## config.mk

```make
export PLATFORM = ihp-sg13g2
export DESIGN_NAME = hamm_rx_ctrl_flat
export DESIGN_NICKNAME = d
export VERILOG_FILES = /design/src/rtl/hamm_rx_ctrl_if.sv /design/src/rtl/hamm_rx_ctrl.sv /design/src/flat_wrapper.sv
export SDC_FILE = /design/constraint.sdc
export NUM_CORES = 1
export LEC_CHECK = 0
export ABC_AREA = 1
export ABC_CLOCK_PERIOD_IN_PS = 2300
export BUFFER_PORTS_ARGS = -buffer_cell sg13g2_buf_2
export CAP_MARGIN = 20
export CORE_AREA = 18 18 110 113
export DETAILED_ROUTE_END_ITERATION = 16
export DIE_AREA = 0 0 128 131
export GPL_ROUTABILITY_DRIVEN = 0
export PLACE_DENSITY_LB_ADDON = 0.2
export SLEW_MARGIN = 10
export SYNTH_ARGS = -nofsm -noshare
export SYNTH_HDL_FRONTEND = slang
export SYNTH_SLANG_ARGS = --single-unit
export TNS_END_PERCENT = 1
```

## constraint.sdc

```tcl
create_clock -name clk -period 2.3 [get_ports clk]
set_input_delay 0.115 -clock clk [delete_from_list [all_inputs] [get_ports clk]]
set_output_delay 0.115 -clock clk [all_outputs]
set_load 0.05 [all_outputs]
```

## src/rtl/hamm_rx_ctrl_if.sv

```systemverilog
// Codeword-in / byte-out handshake bundle for the Hamming (8,4) receive controller.
// master = upstream/downstream environment side, slave = controller side.
interface hamm_rx_ctrl_if;
  logic       in_valid;
  logic       in_ready;
  logic [7:0] in_code;
  logic       out_valid;
  logic       out_ready;
  logic [7:0] out_data;
  logic       out_corr;
  logic       out_err;

  modport master (
    output in_valid,
    output in_code,
    input  in_ready,
    input  out_valid,
    input  out_data,
    input  out_corr,
    input  out_err,
    output out_ready
  );

  modport slave (
    input  in_valid,
    input  in_code,
    output in_ready,
    output out_valid,
    output out_data,
    output out_corr,
    output out_err,
    input  out_ready
  );
endinterface

```

## src/rtl/hamm_rx_ctrl.sv

```systemverilog
// Hamming (8,4) SEC-DED receive controller: decodes codeword pairs into bytes, low nibble first.
// Latency: out_valid the cycle after the 2nd codeword is accepted; in_ready drops while a byte waits on out_ready.
module hamm_rx_ctrl #(
  parameter int CNT_W = 16
) (
  input  logic             clk,
  input  logic             reset,
  hamm_rx_ctrl_if.slave    bus,
  input  logic             cnt_clr,
  output logic [CNT_W-1:0] corr_cnt,
  output logic [CNT_W-1:0] uncorr_cnt
);

  typedef enum logic [1:0] {
    S_LO  = 2'd0,
    S_HI  = 2'd1,
    S_OUT = 2'd2
  } state_t;

  localparam logic [3:0] COL_D0 = 4'b0111;
  localparam logic [3:0] COL_D1 = 4'b1011;
  localparam logic [3:0] COL_D2 = 4'b1101;
  localparam logic [3:0] COL_D3 = 4'b1110;
  localparam logic [CNT_W-1:0] CNT_MAX = {CNT_W{1'b1}};

  state_t           r_state;
  state_t           w_state_nxt;
  logic [7:0]       r_data;
  logic             r_corr;
  logic             r_err;
  logic [CNT_W-1:0] r_corr_cnt;
  logic [CNT_W-1:0] r_uncorr_cnt;

  logic       w_in_rdy;
  logic       w_out_vld;
  logic       w_accept;
  logic       w_take_lo;
  logic       w_take_hi;
  logic       w_release;
  logic [3:0] w_d;
  logic [3:0] w_par;
  logic [3:0] w_syn;
  logic [3:0] w_nib;
  logic       w_cw_corr;
  logic       w_cw_err;

  // ---------------------------------------------------------------
  // Combinational decode of the codeword currently on the bus
  // ---------------------------------------------------------------
  always_comb begin
    w_d   = bus.in_code[7:4];
    w_par = ({4{w_d[0]}} & COL_D0) ^
            ({4{w_d[1]}} & COL_D1) ^
            ({4{w_d[2]}} & COL_D2) ^
            ({4{w_d[3]}} & COL_D3);
    w_syn = w_par ^ bus.in_code[3:0];
  end

  always_comb begin
    w_nib     = w_d;
    w_cw_corr = 1'b0;
    w_cw_err  = 1'b0;
    case (w_syn)
      4'b0000: begin
        w_nib = w_d;
      end
      COL_D0: begin
        w_nib     = w_d ^ 4'b0001;
        w_cw_corr = 1'b1;
      end
      COL_D1: begin
        w_nib     = w_d ^ 4'b0010;
        w_cw_corr = 1'b1;
      end
      COL_D2: begin
        w_nib     = w_d ^ 4'b0100;
        w_cw_corr = 1'b1;
      end
      COL_D3: begin
        w_nib     = w_d ^ 4'b1000;
        w_cw_corr = 1'b1;
      end
      // single parity-bit hit: data nibble already correct
      4'b0001, 4'b0010, 4'b0100, 4'b1000: begin
        w_cw_corr = 1'b1;
      end
      default: begin
        w_cw_err = 1'b1;
      end
    endcase
  end

  // ---------------------------------------------------------------
  // Control FSM
  // ---------------------------------------------------------------
  always_ff @(posedge clk or negedge reset) begin
    if (!reset) begin
      r_state <= S_LO;
    end else begin
      r_state <= w_state_nxt;
    end
  end

  always_comb begin
    w_state_nxt = r_state;
    w_in_rdy    = 1'b0;
    w_out_vld   = 1'b0;
    w_take_lo   = 1'b0;
    w_take_hi   = 1'b0;
    w_release   = 1'b0;
    case (r_state)
      S_LO: begin
        w_in_rdy = 1'b1;
        if (bus.in_valid) begin
          w_take_lo   = 1'b1;
          w_state_nxt = S_HI;
        end
      end
      S_HI: begin
        w_in_rdy = 1'b1;
        if (bus.in_valid) begin
          w_take_hi   = 1'b1;
          w_state_nxt = S_OUT;
        end
      end
      S_OUT: begin
        w_out_vld = 1'b1;
        if (bus.out_ready) begin
          w_release   = 1'b1;
          w_state_nxt = S_LO;
        end
      end
      default: begin
        w_state_nxt = S_LO;
      end
    endcase
  end

  assign w_accept = w_take_lo | w_take_hi;

  // ---------------------------------------------------------------
  // Byte assembly and sticky flags
  // ---------------------------------------------------------------
  always_ff @(posedge clk or negedge reset) begin
    if (!reset) begin
      r_data <= 8'h00;
      r_corr <= 1'b0;
      r_err  <= 1'b0;
    end else begin
      if (w_take_lo) begin
        r_data[3:0] <= w_nib;
        r_corr      <= w_cw_corr;
        r_err       <= w_cw_err;
      end else if (w_take_hi) begin
        r_data[7:4] <= w_nib;
        r_corr      <= r_corr | w_cw_corr;
        r_err       <= r_err  | w_cw_err;
      end else if (w_release) begin
        r_corr <= 1'b0;
        r_err  <= 1'b0;
      end
    end
  end

  // ---------------------------------------------------------------
  // Saturating statistics; a clear beats a same-cycle increment
  // ---------------------------------------------------------------
  always_ff @(posedge clk or negedge reset) begin
    if (!reset) begin
      r_corr_cnt   <= '0;
      r_uncorr_cnt <= '0;
    end else if (cnt_clr) begin
      r_corr_cnt   <= '0;
      r_uncorr_cnt <= '0;
    end else begin
      if (w_accept && w_cw_corr && (r_corr_cnt != CNT_MAX)) begin
        r_corr_cnt <= r_corr_cnt + 1'b1;
      end
      if (w_accept && w_cw_err && (r_uncorr_cnt != CNT_MAX)) begin
        r_uncorr_cnt <= r_uncorr_cnt + 1'b1;
      end
    end
  end

  assign bus.in_ready  = w_in_rdy;
  assign bus.out_valid = w_out_vld;
  assign bus.out_data  = r_data;
  assign bus.out_corr  = r_corr;
  assign bus.out_err   = r_err;
  assign corr_cnt      = r_corr_cnt;
  assign uncorr_cnt    = r_uncorr_cnt;

endmodule

```

## src/flat_wrapper.sv

```systemverilog
// flat-port wrapper written by rule: the top's interface ports become plain ports
module hamm_rx_ctrl_flat 
#(
  parameter int CNT_W = 16
)
  (clk, reset, cnt_clr, corr_cnt, uncorr_cnt, bus_in_valid, bus_in_code, bus_in_ready, bus_out_valid, bus_out_data, bus_out_corr, bus_out_err, bus_out_ready);
  hamm_rx_ctrl_if bus_i ();
  input  logic clk;
  input  logic reset;
  input  logic cnt_clr;
  output logic [CNT_W-1:0] corr_cnt;
  output logic [CNT_W-1:0] uncorr_cnt;
  input wire logic [$bits(bus_i.in_valid)-1:0] bus_in_valid;
  input wire logic [$bits(bus_i.in_code)-1:0] bus_in_code;
  output wire logic [$bits(bus_i.in_ready)-1:0] bus_in_ready;
  output wire logic [$bits(bus_i.out_valid)-1:0] bus_out_valid;
  output wire logic [$bits(bus_i.out_data)-1:0] bus_out_data;
  output wire logic [$bits(bus_i.out_corr)-1:0] bus_out_corr;
  output wire logic [$bits(bus_i.out_err)-1:0] bus_out_err;
  input wire logic [$bits(bus_i.out_ready)-1:0] bus_out_ready;
  assign bus_i.in_valid = bus_in_valid;
  assign bus_i.in_code = bus_in_code;
  assign bus_in_ready = bus_i.in_ready;
  assign bus_out_valid = bus_i.out_valid;
  assign bus_out_data = bus_i.out_data;
  assign bus_out_corr = bus_i.out_corr;
  assign bus_out_err = bus_i.out_err;
  assign bus_i.out_ready = bus_out_ready;
  hamm_rx_ctrl #(.CNT_W(CNT_W)) u_core (.clk(clk), .reset(reset), .bus(bus_i), .cnt_clr(cnt_clr), .corr_cnt(corr_cnt), .uncorr_cnt(uncorr_cnt));
endmodule
```

# Yosys cells after proc, flatten, opt, wreduce, memory -nomap -nowiden
# Index checks and enable logic that the tools add are counted.
totals:
  output_inout_bits: 44
  ff_bits: 44
  inputBits: 13
  word_cells: 73
classes:
  eq_ne: 15
  n_addsub: 2
  bitwise_logic: 12
  n_reduce_logical: 14
  muxes: 23
ops:
  columns: ["cell", "count"]
  rows:
  - ["16-bit 2-to-1 mux", 4]
  - ["16-bit by 1-bit adder with 16-bit output, second input constant", 2]
  - ["16-bit != test, second input constant", 2]
  - ["4-bit equality test, second input constant", 4]
  - ["4-bit one-hot mux with 4 select lines", 1]
  - ["1-bit 2-to-1 mux", 14]
  - ["4-bit XOR", 3]
  - ["9-bit OR reduction", 1]
  - ["4-bit by 3-bit equality test with 1-bit output, second input constant", 2]
  - ["8-bit OR reduction", 1]
  - ["2-bit 2-to-1 mux", 3]
  - ["2-bit != test, second input constant", 3]
  - ["2-bit one-hot mux with 3 select lines", 1]
  - ["1-bit inverter", 5]
  - ["4-bit by 1-bit equality test with 1-bit output, second input constant", 1]
  - ["4-bit by 2-bit equality test with 1-bit output, second input constant", 1]
  - ["1-bit logical AND", 4]
  - ["4-bit logical NOT", 1]
  - ["2-bit nonzero test", 2]
  - ["3-bit by 4-bit XOR with 4-bit output", 1]
  - ["1-bit bitwise OR", 3]
  - ["3-bit AND reduction", 1]
  - ["3-bit nonzero test", 1]
  - ["2-bit by 1-bit equality test with 1-bit output, second input constant", 1]
  - ["4 further kinds", 4]

# Longest topological paths before layout
# Gate-level depths: netlist of the first run.
logic_depth:
  ltp_word: 11
  mapped_depth: 12
  mapped_depth_nobuf: 12

# Worst setup path after synthesis of the first run
# OpenSTA, ideal clock, no wires.
synth_timing:
  kind: "flip-flop to flip-flop"
  from: "reg u_core.r_corr_cnt[0] (netlist: u_core.corr_cnt[0])"
  to: "reg u_core.r_corr_cnt[2] (netlist: u_core.corr_cnt[2])"
  t_required_ns: 2.181
  period_less_slack_ns: 1.842
  stages_incl_launch_ff: 12
  path_buffers: 1
  arrival_ns: 1.723
  setup_ns: 0.119
  path_slack_ns: 0.458
  path_cell_list: "dfrbpq_1 > nand2_1 > nor3_2 > nand4_1 > nor3_2 > nand4_1 > nor3_2 > nand3_1 > nand2_2 > buf_4 > nand3_1 > nand2_1"
synth_between:
  elab_chain_len: 3
  word_cells_on_any_way: 6
  classes_between: "add/sub (1); eq/ne (1); mux (2); reduce/logical (2)"
synth_rtl:
  columns: ["item", "line_no", "source"]
  rows:
  - ["start: declaration", "hamm_rx_ctrl.sv:31", "logic [CNT_W-1:0] r_corr_cnt;"]
  - ["start signal: assignment", "hamm_rx_ctrl.sv:177", "r_corr_cnt <= r_corr_cnt + 1'b1;"]
  - ["16-bit by 1-bit adder with 16-bit output / 16-bit != test (equally long branches)", "hamm_rx_ctrl.sv:177, hamm_rx_ctrl.sv:176", null]
  - ["16-bit 2-to-1 mux / 1-bit logical AND (equally long branches)", "hamm_rx_ctrl.sv:176", "if (w_accept && w_cw_corr && (r_corr_cnt != CNT_MAX)) begin"]
  - ["16-bit 2-to-1 mux / 2-bit nonzero test (equally long branches)", null, null]
# Parallel ways exist; a longest one is shown, timed or not. The select of a mux whose other input is x is not followed.
# A chain may end at the register's enable or synchronous reset.

# Worst setup path after layout of the first run
layout_timing:
  from: "reg u_core.r_corr_cnt[0] (netlist: u_core.corr_cnt[0])"
  to: "reg u_core.r_corr_cnt[0] (netlist: u_core.corr_cnt[0])"
# Same word-level chain as after synthesis.

==> impl_metrics.env, run 1 <==
export IMPL_status="completed"
export IMPL_cts_made_buffers=9
export IMPL_fillCellCount=447
export IMPL_ant_nets=0
export IMPL_placed_cells=393
export IMPL_cpMostUsedCell="nor3_2"
export IMPL_hpwl_um=6640
export IMPL_num_io_pins=57
export IMPL_hold_violations=0
export IMPL_die_w_um=128
export IMPL_clock_latency_ns=0.22
export IMPL_cpPeakStageDelay_ns=0.26
export IMPL_routed_wl_um=8350
export IMPL_start_util=0.554
export IMPL_postSynthAreaPerCell_um2=14.3
export IMPL_ctsResizeCount=0
export IMPL_slew_limit_headroom=0.873
export IMPL_min_path_type="input port to flop"
export IMPL_grt_max_degree=9
export IMPL_cts_root_buf="buf_4"
export IMPL_grt_pass1_vias=2284
export IMPL_p_clk_frac=0.150
export IMPL_yosysTopAreaCellShare=0.468
export IMPL_cts_hold_buf=0
export IMPL_finalSetupTns_ns=0
export IMPL_setup_viol=0
export IMPL_final_cell_mix="nand2_1 (62), buf_2 (56), dfrbpq_1 (44), nor2_1 (40), inv_1 (38)"
export IMPL_clk_pin_slew_ns=0.05
export IMPL_end_kind="flop"
export IMPL_yosys_area_top_type="dfrbpq_1"
export IMPL_fmax_ghz=0.487
export IMPL_swShare=0.289
export IMPL_drive_gt1_frac=0.187
export IMPL_path_class="flop to flop"
export IMPL_pwr_share_seq=0.582
export IMPL_mostFrequentLayoutCell="nand2_1"
export IMPL_avgViaCountPerCell=5.58
export IMPL_power_mw=2.12
export IMPL_synth_distinct_cells=25
export IMPL_cts_setup_buffers=0
export IMPL_slowest_stage="nand4_1"
export IMPL_dieArea_um2=16800
export IMPL_coreArea_um2=8320
export IMPL_finalMaxSlewViolations=0
export IMPL_p_comb_frac=0.267
export IMPL_cts_buffer_depth=2
export IMPL_num_vias=2271
export IMPL_synth_area_um2=4600
export IMPL_htreeDepth=3
export IMPL_crit_fanout=7
export IMPL_tightest_slew_ns=0.319
export IMPL_critical_path_required_ns=2.41
export IMPL_synth_fp_nets=335
export IMPL_ys_ff_latch=44
export IMPL_first_pass_iters=4
export IMPL_drt_iter0_markers=109
export IMPL_antennaDiodeCount=0
export IMPL_syn_instance_count=322
export IMPL_power_net_switching_mw=0.611
export IMPL_skew_ns=0.00421
export IMPL_ir_worst_vdd_mv=3.68
export IMPL_nWellTaps=0
export IMPL_yosysWarningCount=1
export IMPL_p_int_mw=1.51
export IMPL_clock_sinks=44
export IMPL_layout_nets=418
export IMPL_min_period_ns=2.05
export IMPL_arrival_ns=2.16
export IMPL_track_usage=0.0710
export IMPL_overflow=0
export IMPL_grt_setup_unrepaired="no"
export IMPL_period_share=0.893
export IMPL_io_buffers=56
export IMPL_wire_per_inst_um=20.5
export IMPL_max_cap_violations=0
export IMPL_fin_cells=407
export IMPL_cp_start_kind="flop"
export IMPL_p_per_area_nw_per_um2=395
export IMPL_cts_tree="done"
export IMPL_cellLeakagePower_nw=207
export IMPL_drv_fanout=0
export IMPL_grt_first_pass_wirelength_um=13700
export IMPL_post_route_util=0.644
export IMPL_route_detailed_drc=0
export IMPL_synth_seq_area_share=0.468
export IMPL_worstPathCellList="nand2_1 -> nor3_2 -> nand4_1 -> nor3_2 -> nand4_1 -> nor3_2 -> nand3_1 -> nand2_2 -> buf_1 -> nand3_1 -> nand2_1"
export IMPL_antenna_found_initial=0
export IMPL_std_cell_rows=24
export IMPL_synth_area_leaders="dfrbpq_1 (47%), nand2_1 (9.8%), nand3_1 (6.9%)"
export IMPL_die_y_um=131
export IMPL_area_growth_pct=16.3
==> cell usage after synthesis <==
| master | count |
|---|---|
| buf_1 | 7 |
| a21oi_1 | 15 |
| dfrbpq_1 | 44 |
| nand3_1 | 35 |
| nand2_1 | 62 |
| nor4_1 | 2 |
| buf_4 | 1 |
| nand3b_1 | 3 |
| nand2b_1 | 1 |
| o21ai_1 | 3 |
| buf_8 | 1 |
| inv_1 | 34 |
| nand2_2 | 5 |
| nor2b_1 | 4 |
| or2_1 | 1 |
| mux2_1 | 2 |
| nor3_1 | 17 |
| nor3_2 | 6 |
| nand4_1 | 15 |
| a21o_1 | 2 |
| nor2_1 | 40 |
| xor2_1 | 6 |
| and2_1 | 1 |
| buf_2 | 1 |
| xnor2_1 | 14 |
==> cell families after synthesis <==
logic type | Yosys count | share of synthesized area
AND/OR/NAND/NOR | 192 | 0.359
flip-flops | 44 | 0.468
buffers and inverters | 44 | 0.0615
AO/OA/AOI/OAI | 20 | 0.0410
XOR/XNOR | 20 | 0.0630
multiplexers | 2 | 0.00788
==> path summary, 6_finish.rpt <==
path	start	endpoint	slack, ns	depth (start not counted)
max in group asynchronous	reset	u_core.corr_cnt[6]$_DFFE_PN0P_	1.64	3
worst min-delay path	bus_in_valid	u_core.r_state[0]$_DFFE_PN0P_	0.06	2
min in group asynchronous	reset	u_core.uncorr_cnt[12]$_DFFE_PN0P_	0.11	1
worst max register to register	u_core.corr_cnt[0]$_DFFE_PN0P_	u_core.corr_cnt[0]$_DFFE_PN0P_	0.25	11
worst max-delay path	u_core.corr_cnt[0]$_DFFE_PN0P_	u_core.corr_cnt[0]$_DFFE_PN0P_	0.25	11
worst min register to register	u_core.uncorr_cnt[15]$_DFFE_PN0P_	u_core.uncorr_cnt[15]$_DFFE_PN0P_	0.30	2
==> critical path, delay by kind of cell (launching register included) <==
kind | cells | cell delay, ns
and+or+nand+nor | 10 | 1.51
buffers and inverters | 1 | 0.17
DFF | 1 | 0.24
==> cell type report <==
class | instances | area [µm²] | share of cell area
Timing Repair Buffer | 82 | 697 | 0.130
Clock inverter | 4 | 21.8 | 0.00407
Clock buffer | 9 | 131 | 0.0244
Sequential cell | 44 | 2160 | 0.402
Multi-Input combinational cell | 234 | 2170 | 0.404
Inverter | 34 | 185 | 0.0346
==> routing by layer <==
metal   up-vias  global-route usage  routed length [µm]  share of wire
Metal3       45               0.107                3480           0.42
Metal4        0                   0                 242          0.029
Metal5        -                   0                   0              0
Metal2      962               0.184                4620           0.55
Metal1     1264                   -                   -              -
==> flip-flops by register name, indices dropped and copies added (netlist names) <==
register / flops
u_core.bus.out_data: 8
u_core.bus.out_corr: 1
u_core.corr_cnt: 16
u_core.r_state: 2
u_core.uncorr_cnt: 16
u_core.bus.out_err: 1
==> stage by stage <==
stage | hold slack (ns) | setup WS, ns | cell area, µm²
after floorplan | 0.196 | 0.458 | 4600
after global placement | 0.287 | 0.268 | 5200
after detailed placement | 0.287 | 0.266 | 5200
after CTS | 0.0457 | 0.223 | 5350
after global routing | 0.0451 | 0.0328 | 5360
final | 0.0554 | 0.247 | 5360
==> power groups by stage <==
| stage | Clock [mW] | Sequential (mW) | Combinational, mW |
|---|---|---|---|
| floorplan | 0 | 1.40 | 0.244 |
| global placement | 0 | 1.24 | 0.564 |
| detailed placement | 0 | 1.24 | 0.575 |
| CTS | 0.331 | 1.23 | 0.575 |
| global route | 0.358 | 1.24 | 0.620 |
| finish | 0.319 | 1.23 | 0.566 |
Note: power is estimated with default switching activity, not from simulation.
==> inputs of run 2 (changes only) <==
--- a/config.mk
+++ b/config.mk
@@ -6,7 +6,7 @@
 export NUM_CORES = 1
 export LEC_CHECK = 0
 export ABC_AREA = 1
-export ABC_CLOCK_PERIOD_IN_PS = 2300
+export ABC_CLOCK_PERIOD_IN_PS = 1900
 export BUFFER_PORTS_ARGS = -buffer_cell sg13g2_buf_2
 export CAP_MARGIN = 20
 export CORE_AREA = 18 18 110 113
@@ -14,6 +14,7 @@
 export DIE_AREA = 0 0 128 131
 export GPL_ROUTABILITY_DRIVEN = 0
 export PLACE_DENSITY_LB_ADDON = 0.2
+export SKIP_CTS_REPAIR_TIMING = 1
 export SLEW_MARGIN = 10
 export SYNTH_ARGS = -nofsm -noshare
 export SYNTH_HDL_FRONTEND = slang
==> constraint.sdc (replaced) <==
create_clock -name clk -period 1.9 [get_ports clk]
set_input_delay 0.095 -clock clk [delete_from_list [all_inputs] [get_ports clk]]
set_output_delay 0.095 -clock clk [all_outputs]
set_load 0.05 [all_outputs]
==> run 2 against run 1 <==
  * Cell count up 2.0%
  * Flip-flop and latch count unchanged
  * Routed wire length increased by 2.5%
  * Highest routed layer is now Metal5
  * Clock skew grew 0.0026 ns
  * Via count grew 1.9%
  * Clock-buffer cell count is the same
  * Critical path type unchanged
  * Sequential share of layout area is 0.48 points lower
  * Critical endpoint is now u_core.corr_cnt[2]$_DFFE_PN0P_
  * Setup slack got worse by 0.068 ns
  * First-iteration DRC count increased by 8.3%
  * Largest cell class unchanged
  * Non-clock buffer count is 8 higher
==> impl_metrics.env, run 2 (synthesis results as in run 1) <==
export IMPL_status="completed"
export IMPL_std_cell_rows=24
export IMPL_avgViaCountPerCell=5.58
export IMPL_coreArea_um2=8320
export IMPL_routed_wl_um=8550
export IMPL_clk_pin_slew_ns=0.05
export IMPL_grt_setup_unrepaired="yes"
export IMPL_slew_limit_headroom=0.876
export IMPL_hold_violations=0
export IMPL_hpwl_um=6740
export IMPL_mostFrequentLayoutCell="nand2_1"
export IMPL_cts_buffer_depth=2
export IMPL_min_delay_worst_endpoint="u_core.r_state[0]$_DFFE_PN0P_"
export IMPL_num_vias=2315
export IMPL_multiInputGateArea_um2=2170
export IMPL_end_kind="flop"
export IMPL_final_cell_mix="nand2_1 (62), buf_2 (60), dfrbpq_1 (44), nor2_1 (40), inv_1 (38)"
export IMPL_cellLeakagePower_nw=204
export IMPL_route_detailed_drc=0
export IMPL_critPathLaunch="u_core.corr_cnt[0]$_DFFE_PN0P_"
export IMPL_grt_pass1_vias=2206
export IMPL_grt_first_pass_wirelength_um=13500
export IMPL_finalMaxSlewViolations=0
export IMPL_grt_max_degree=9
export IMPL_first_pass_iters=4
export IMPL_drive_gt1_frac=0.193
export IMPL_dieArea_um2=16800
export IMPL_fmax_ghz=0.581
export IMPL_reg2reg_to="u_core.corr_cnt[2]$_DFFE_PN0P_"
export IMPL_min_from="bus_in_valid"
export IMPL_reg2reg_from="u_core.corr_cnt[0]$_DFFE_PN0P_"
export IMPL_r2r_setup_slack_ns=0.18
export IMPL_min_path_type="input port to flop"
export IMPL_tightest_slew_ns=0.310
export IMPL_die_y_um=131
export IMPL_antennaDiodeCount=0
export IMPL_start_util=0.554
export IMPL_arrival_ns=1.83
export IMPL_period_share=0.906
export IMPL_seq_area_um2=2160
export IMPL_cts_tree="done"
export IMPL_antenna_found_initial=0
export IMPL_hold_depth=2
export IMPL_io_buffers=56
export IMPL_cts_root_buf="buf_4"
export IMPL_area_growth_pct=17.7
export IMPL_htreeDepth=3
export IMPL_critical_path_required_ns=2.01
export IMPL_path_class="flop to flop"
export IMPL_clock_latency_ns=0.23
export IMPL_crit_fanout=7
export IMPL_nWellTaps=0
export IMPL_fillCellCount=445
export IMPL_max_cap_violations=0
export IMPL_ant_nets=0
export IMPL_overflow=0
export IMPL_clock_sinks=44
export IMPL_wire_per_inst_um=20.6
export IMPL_fin_cells=415
export IMPL_layout_nets=426
export IMPL_num_io_pins=57
export IMPL_drv_fanout=0
export IMPL_cts_made_buffers=9
export IMPL_skew_ns=0.00677
export IMPL_drt_iter0_markers=118
export IMPL_p_per_area_nw_per_um2=473
export IMPL_ir_worst_vdd_mv=6.63
export IMPL_rr_worst_depth=12
export IMPL_track_usage=0.0714
export IMPL_cp_start_kind="flop"
export IMPL_setup_viol=0
export IMPL_min_period_ns=1.72
export IMPL_placed_cells=398
export IMPL_die_w_um=128
export IMPL_power_mw=2.56
[run 2: cell types whose count changed in the layout (fill, tap and decap cells not counted), sizes merged]
cell / change
buf: +8
[run 2: final cells by class]
cell class	instances	share of cell area
Clock buffer	9	0.0241
Clock inverter	4	0.00402
Inverter	34	0.0341
Multi-Input combinational cell	234	0.400
Sequential cell	44	0.398
Timing Repair Buffer	90	0.141
[run 2: power breakdown]
group / switching (mW) / internal (mW)
sequential: 0.0561 / 1.44
clock: 0.201 / 0.180
combinational: 0.479 / 0.208
[run 2: how the worst max path moves through the flow]
stage	endpoint	slack, ns
global route	u_core.corr_cnt[2]$_DFFE_PN0P_	-0.05
global placement	u_core.corr_cnt[2]$_DFFE_PN0P_	0.11
detailed placement	u_core.corr_cnt[2]$_DFFE_PN0P_	0.11
finish	u_core.corr_cnt[2]$_DFFE_PN0P_	0.18
floorplan	u_core.corr_cnt[2]$_DFFE_PN0P_	0.06
CTS	u_core.corr_cnt[2]$_DFFE_PN0P_	0.09
[run 2: through the flow]
step                      worst slack [ns]  setup TNS [ns]  utilization  hold WS, ns  instance area, µm²
after floorplan                     0.0582               0            -        0.176                4600
after global placement               0.114               0        0.629        0.269                5230
after detailed placement             0.111               0        0.629        0.265                5230
after CTS                           0.0936               0        0.648       0.0136                5390
after global routing               -0.0460          -0.268        0.652       0.0141                5420
final                                0.179               0        0.652       0.0277                5420
[run 2: layer usage]
metal / global-route usage / wire length [µm] / up-vias
Metal1: - / - / 1281
Metal2: 0.189 / 4930 / 993
Metal3: 0.105 / 3440 / 39
Metal4: 0 / 184 / 2
Metal5: 0 / 3 / -
[run 2: critical path, stage by stage, from the launching register on]
cell and delay (ns):
dfrbpq_1 0.24, nand2_1 0.10, nor3_2 0.14, nand4_1 0.14, buf_2 0.12, nor3_2 0.08
nand4_1 0.14, nor3_2 0.13, nand3_1 0.13, nand2_2 0.09, buf_2 0.13, nand3_1 0.08
nand2_1 0.05
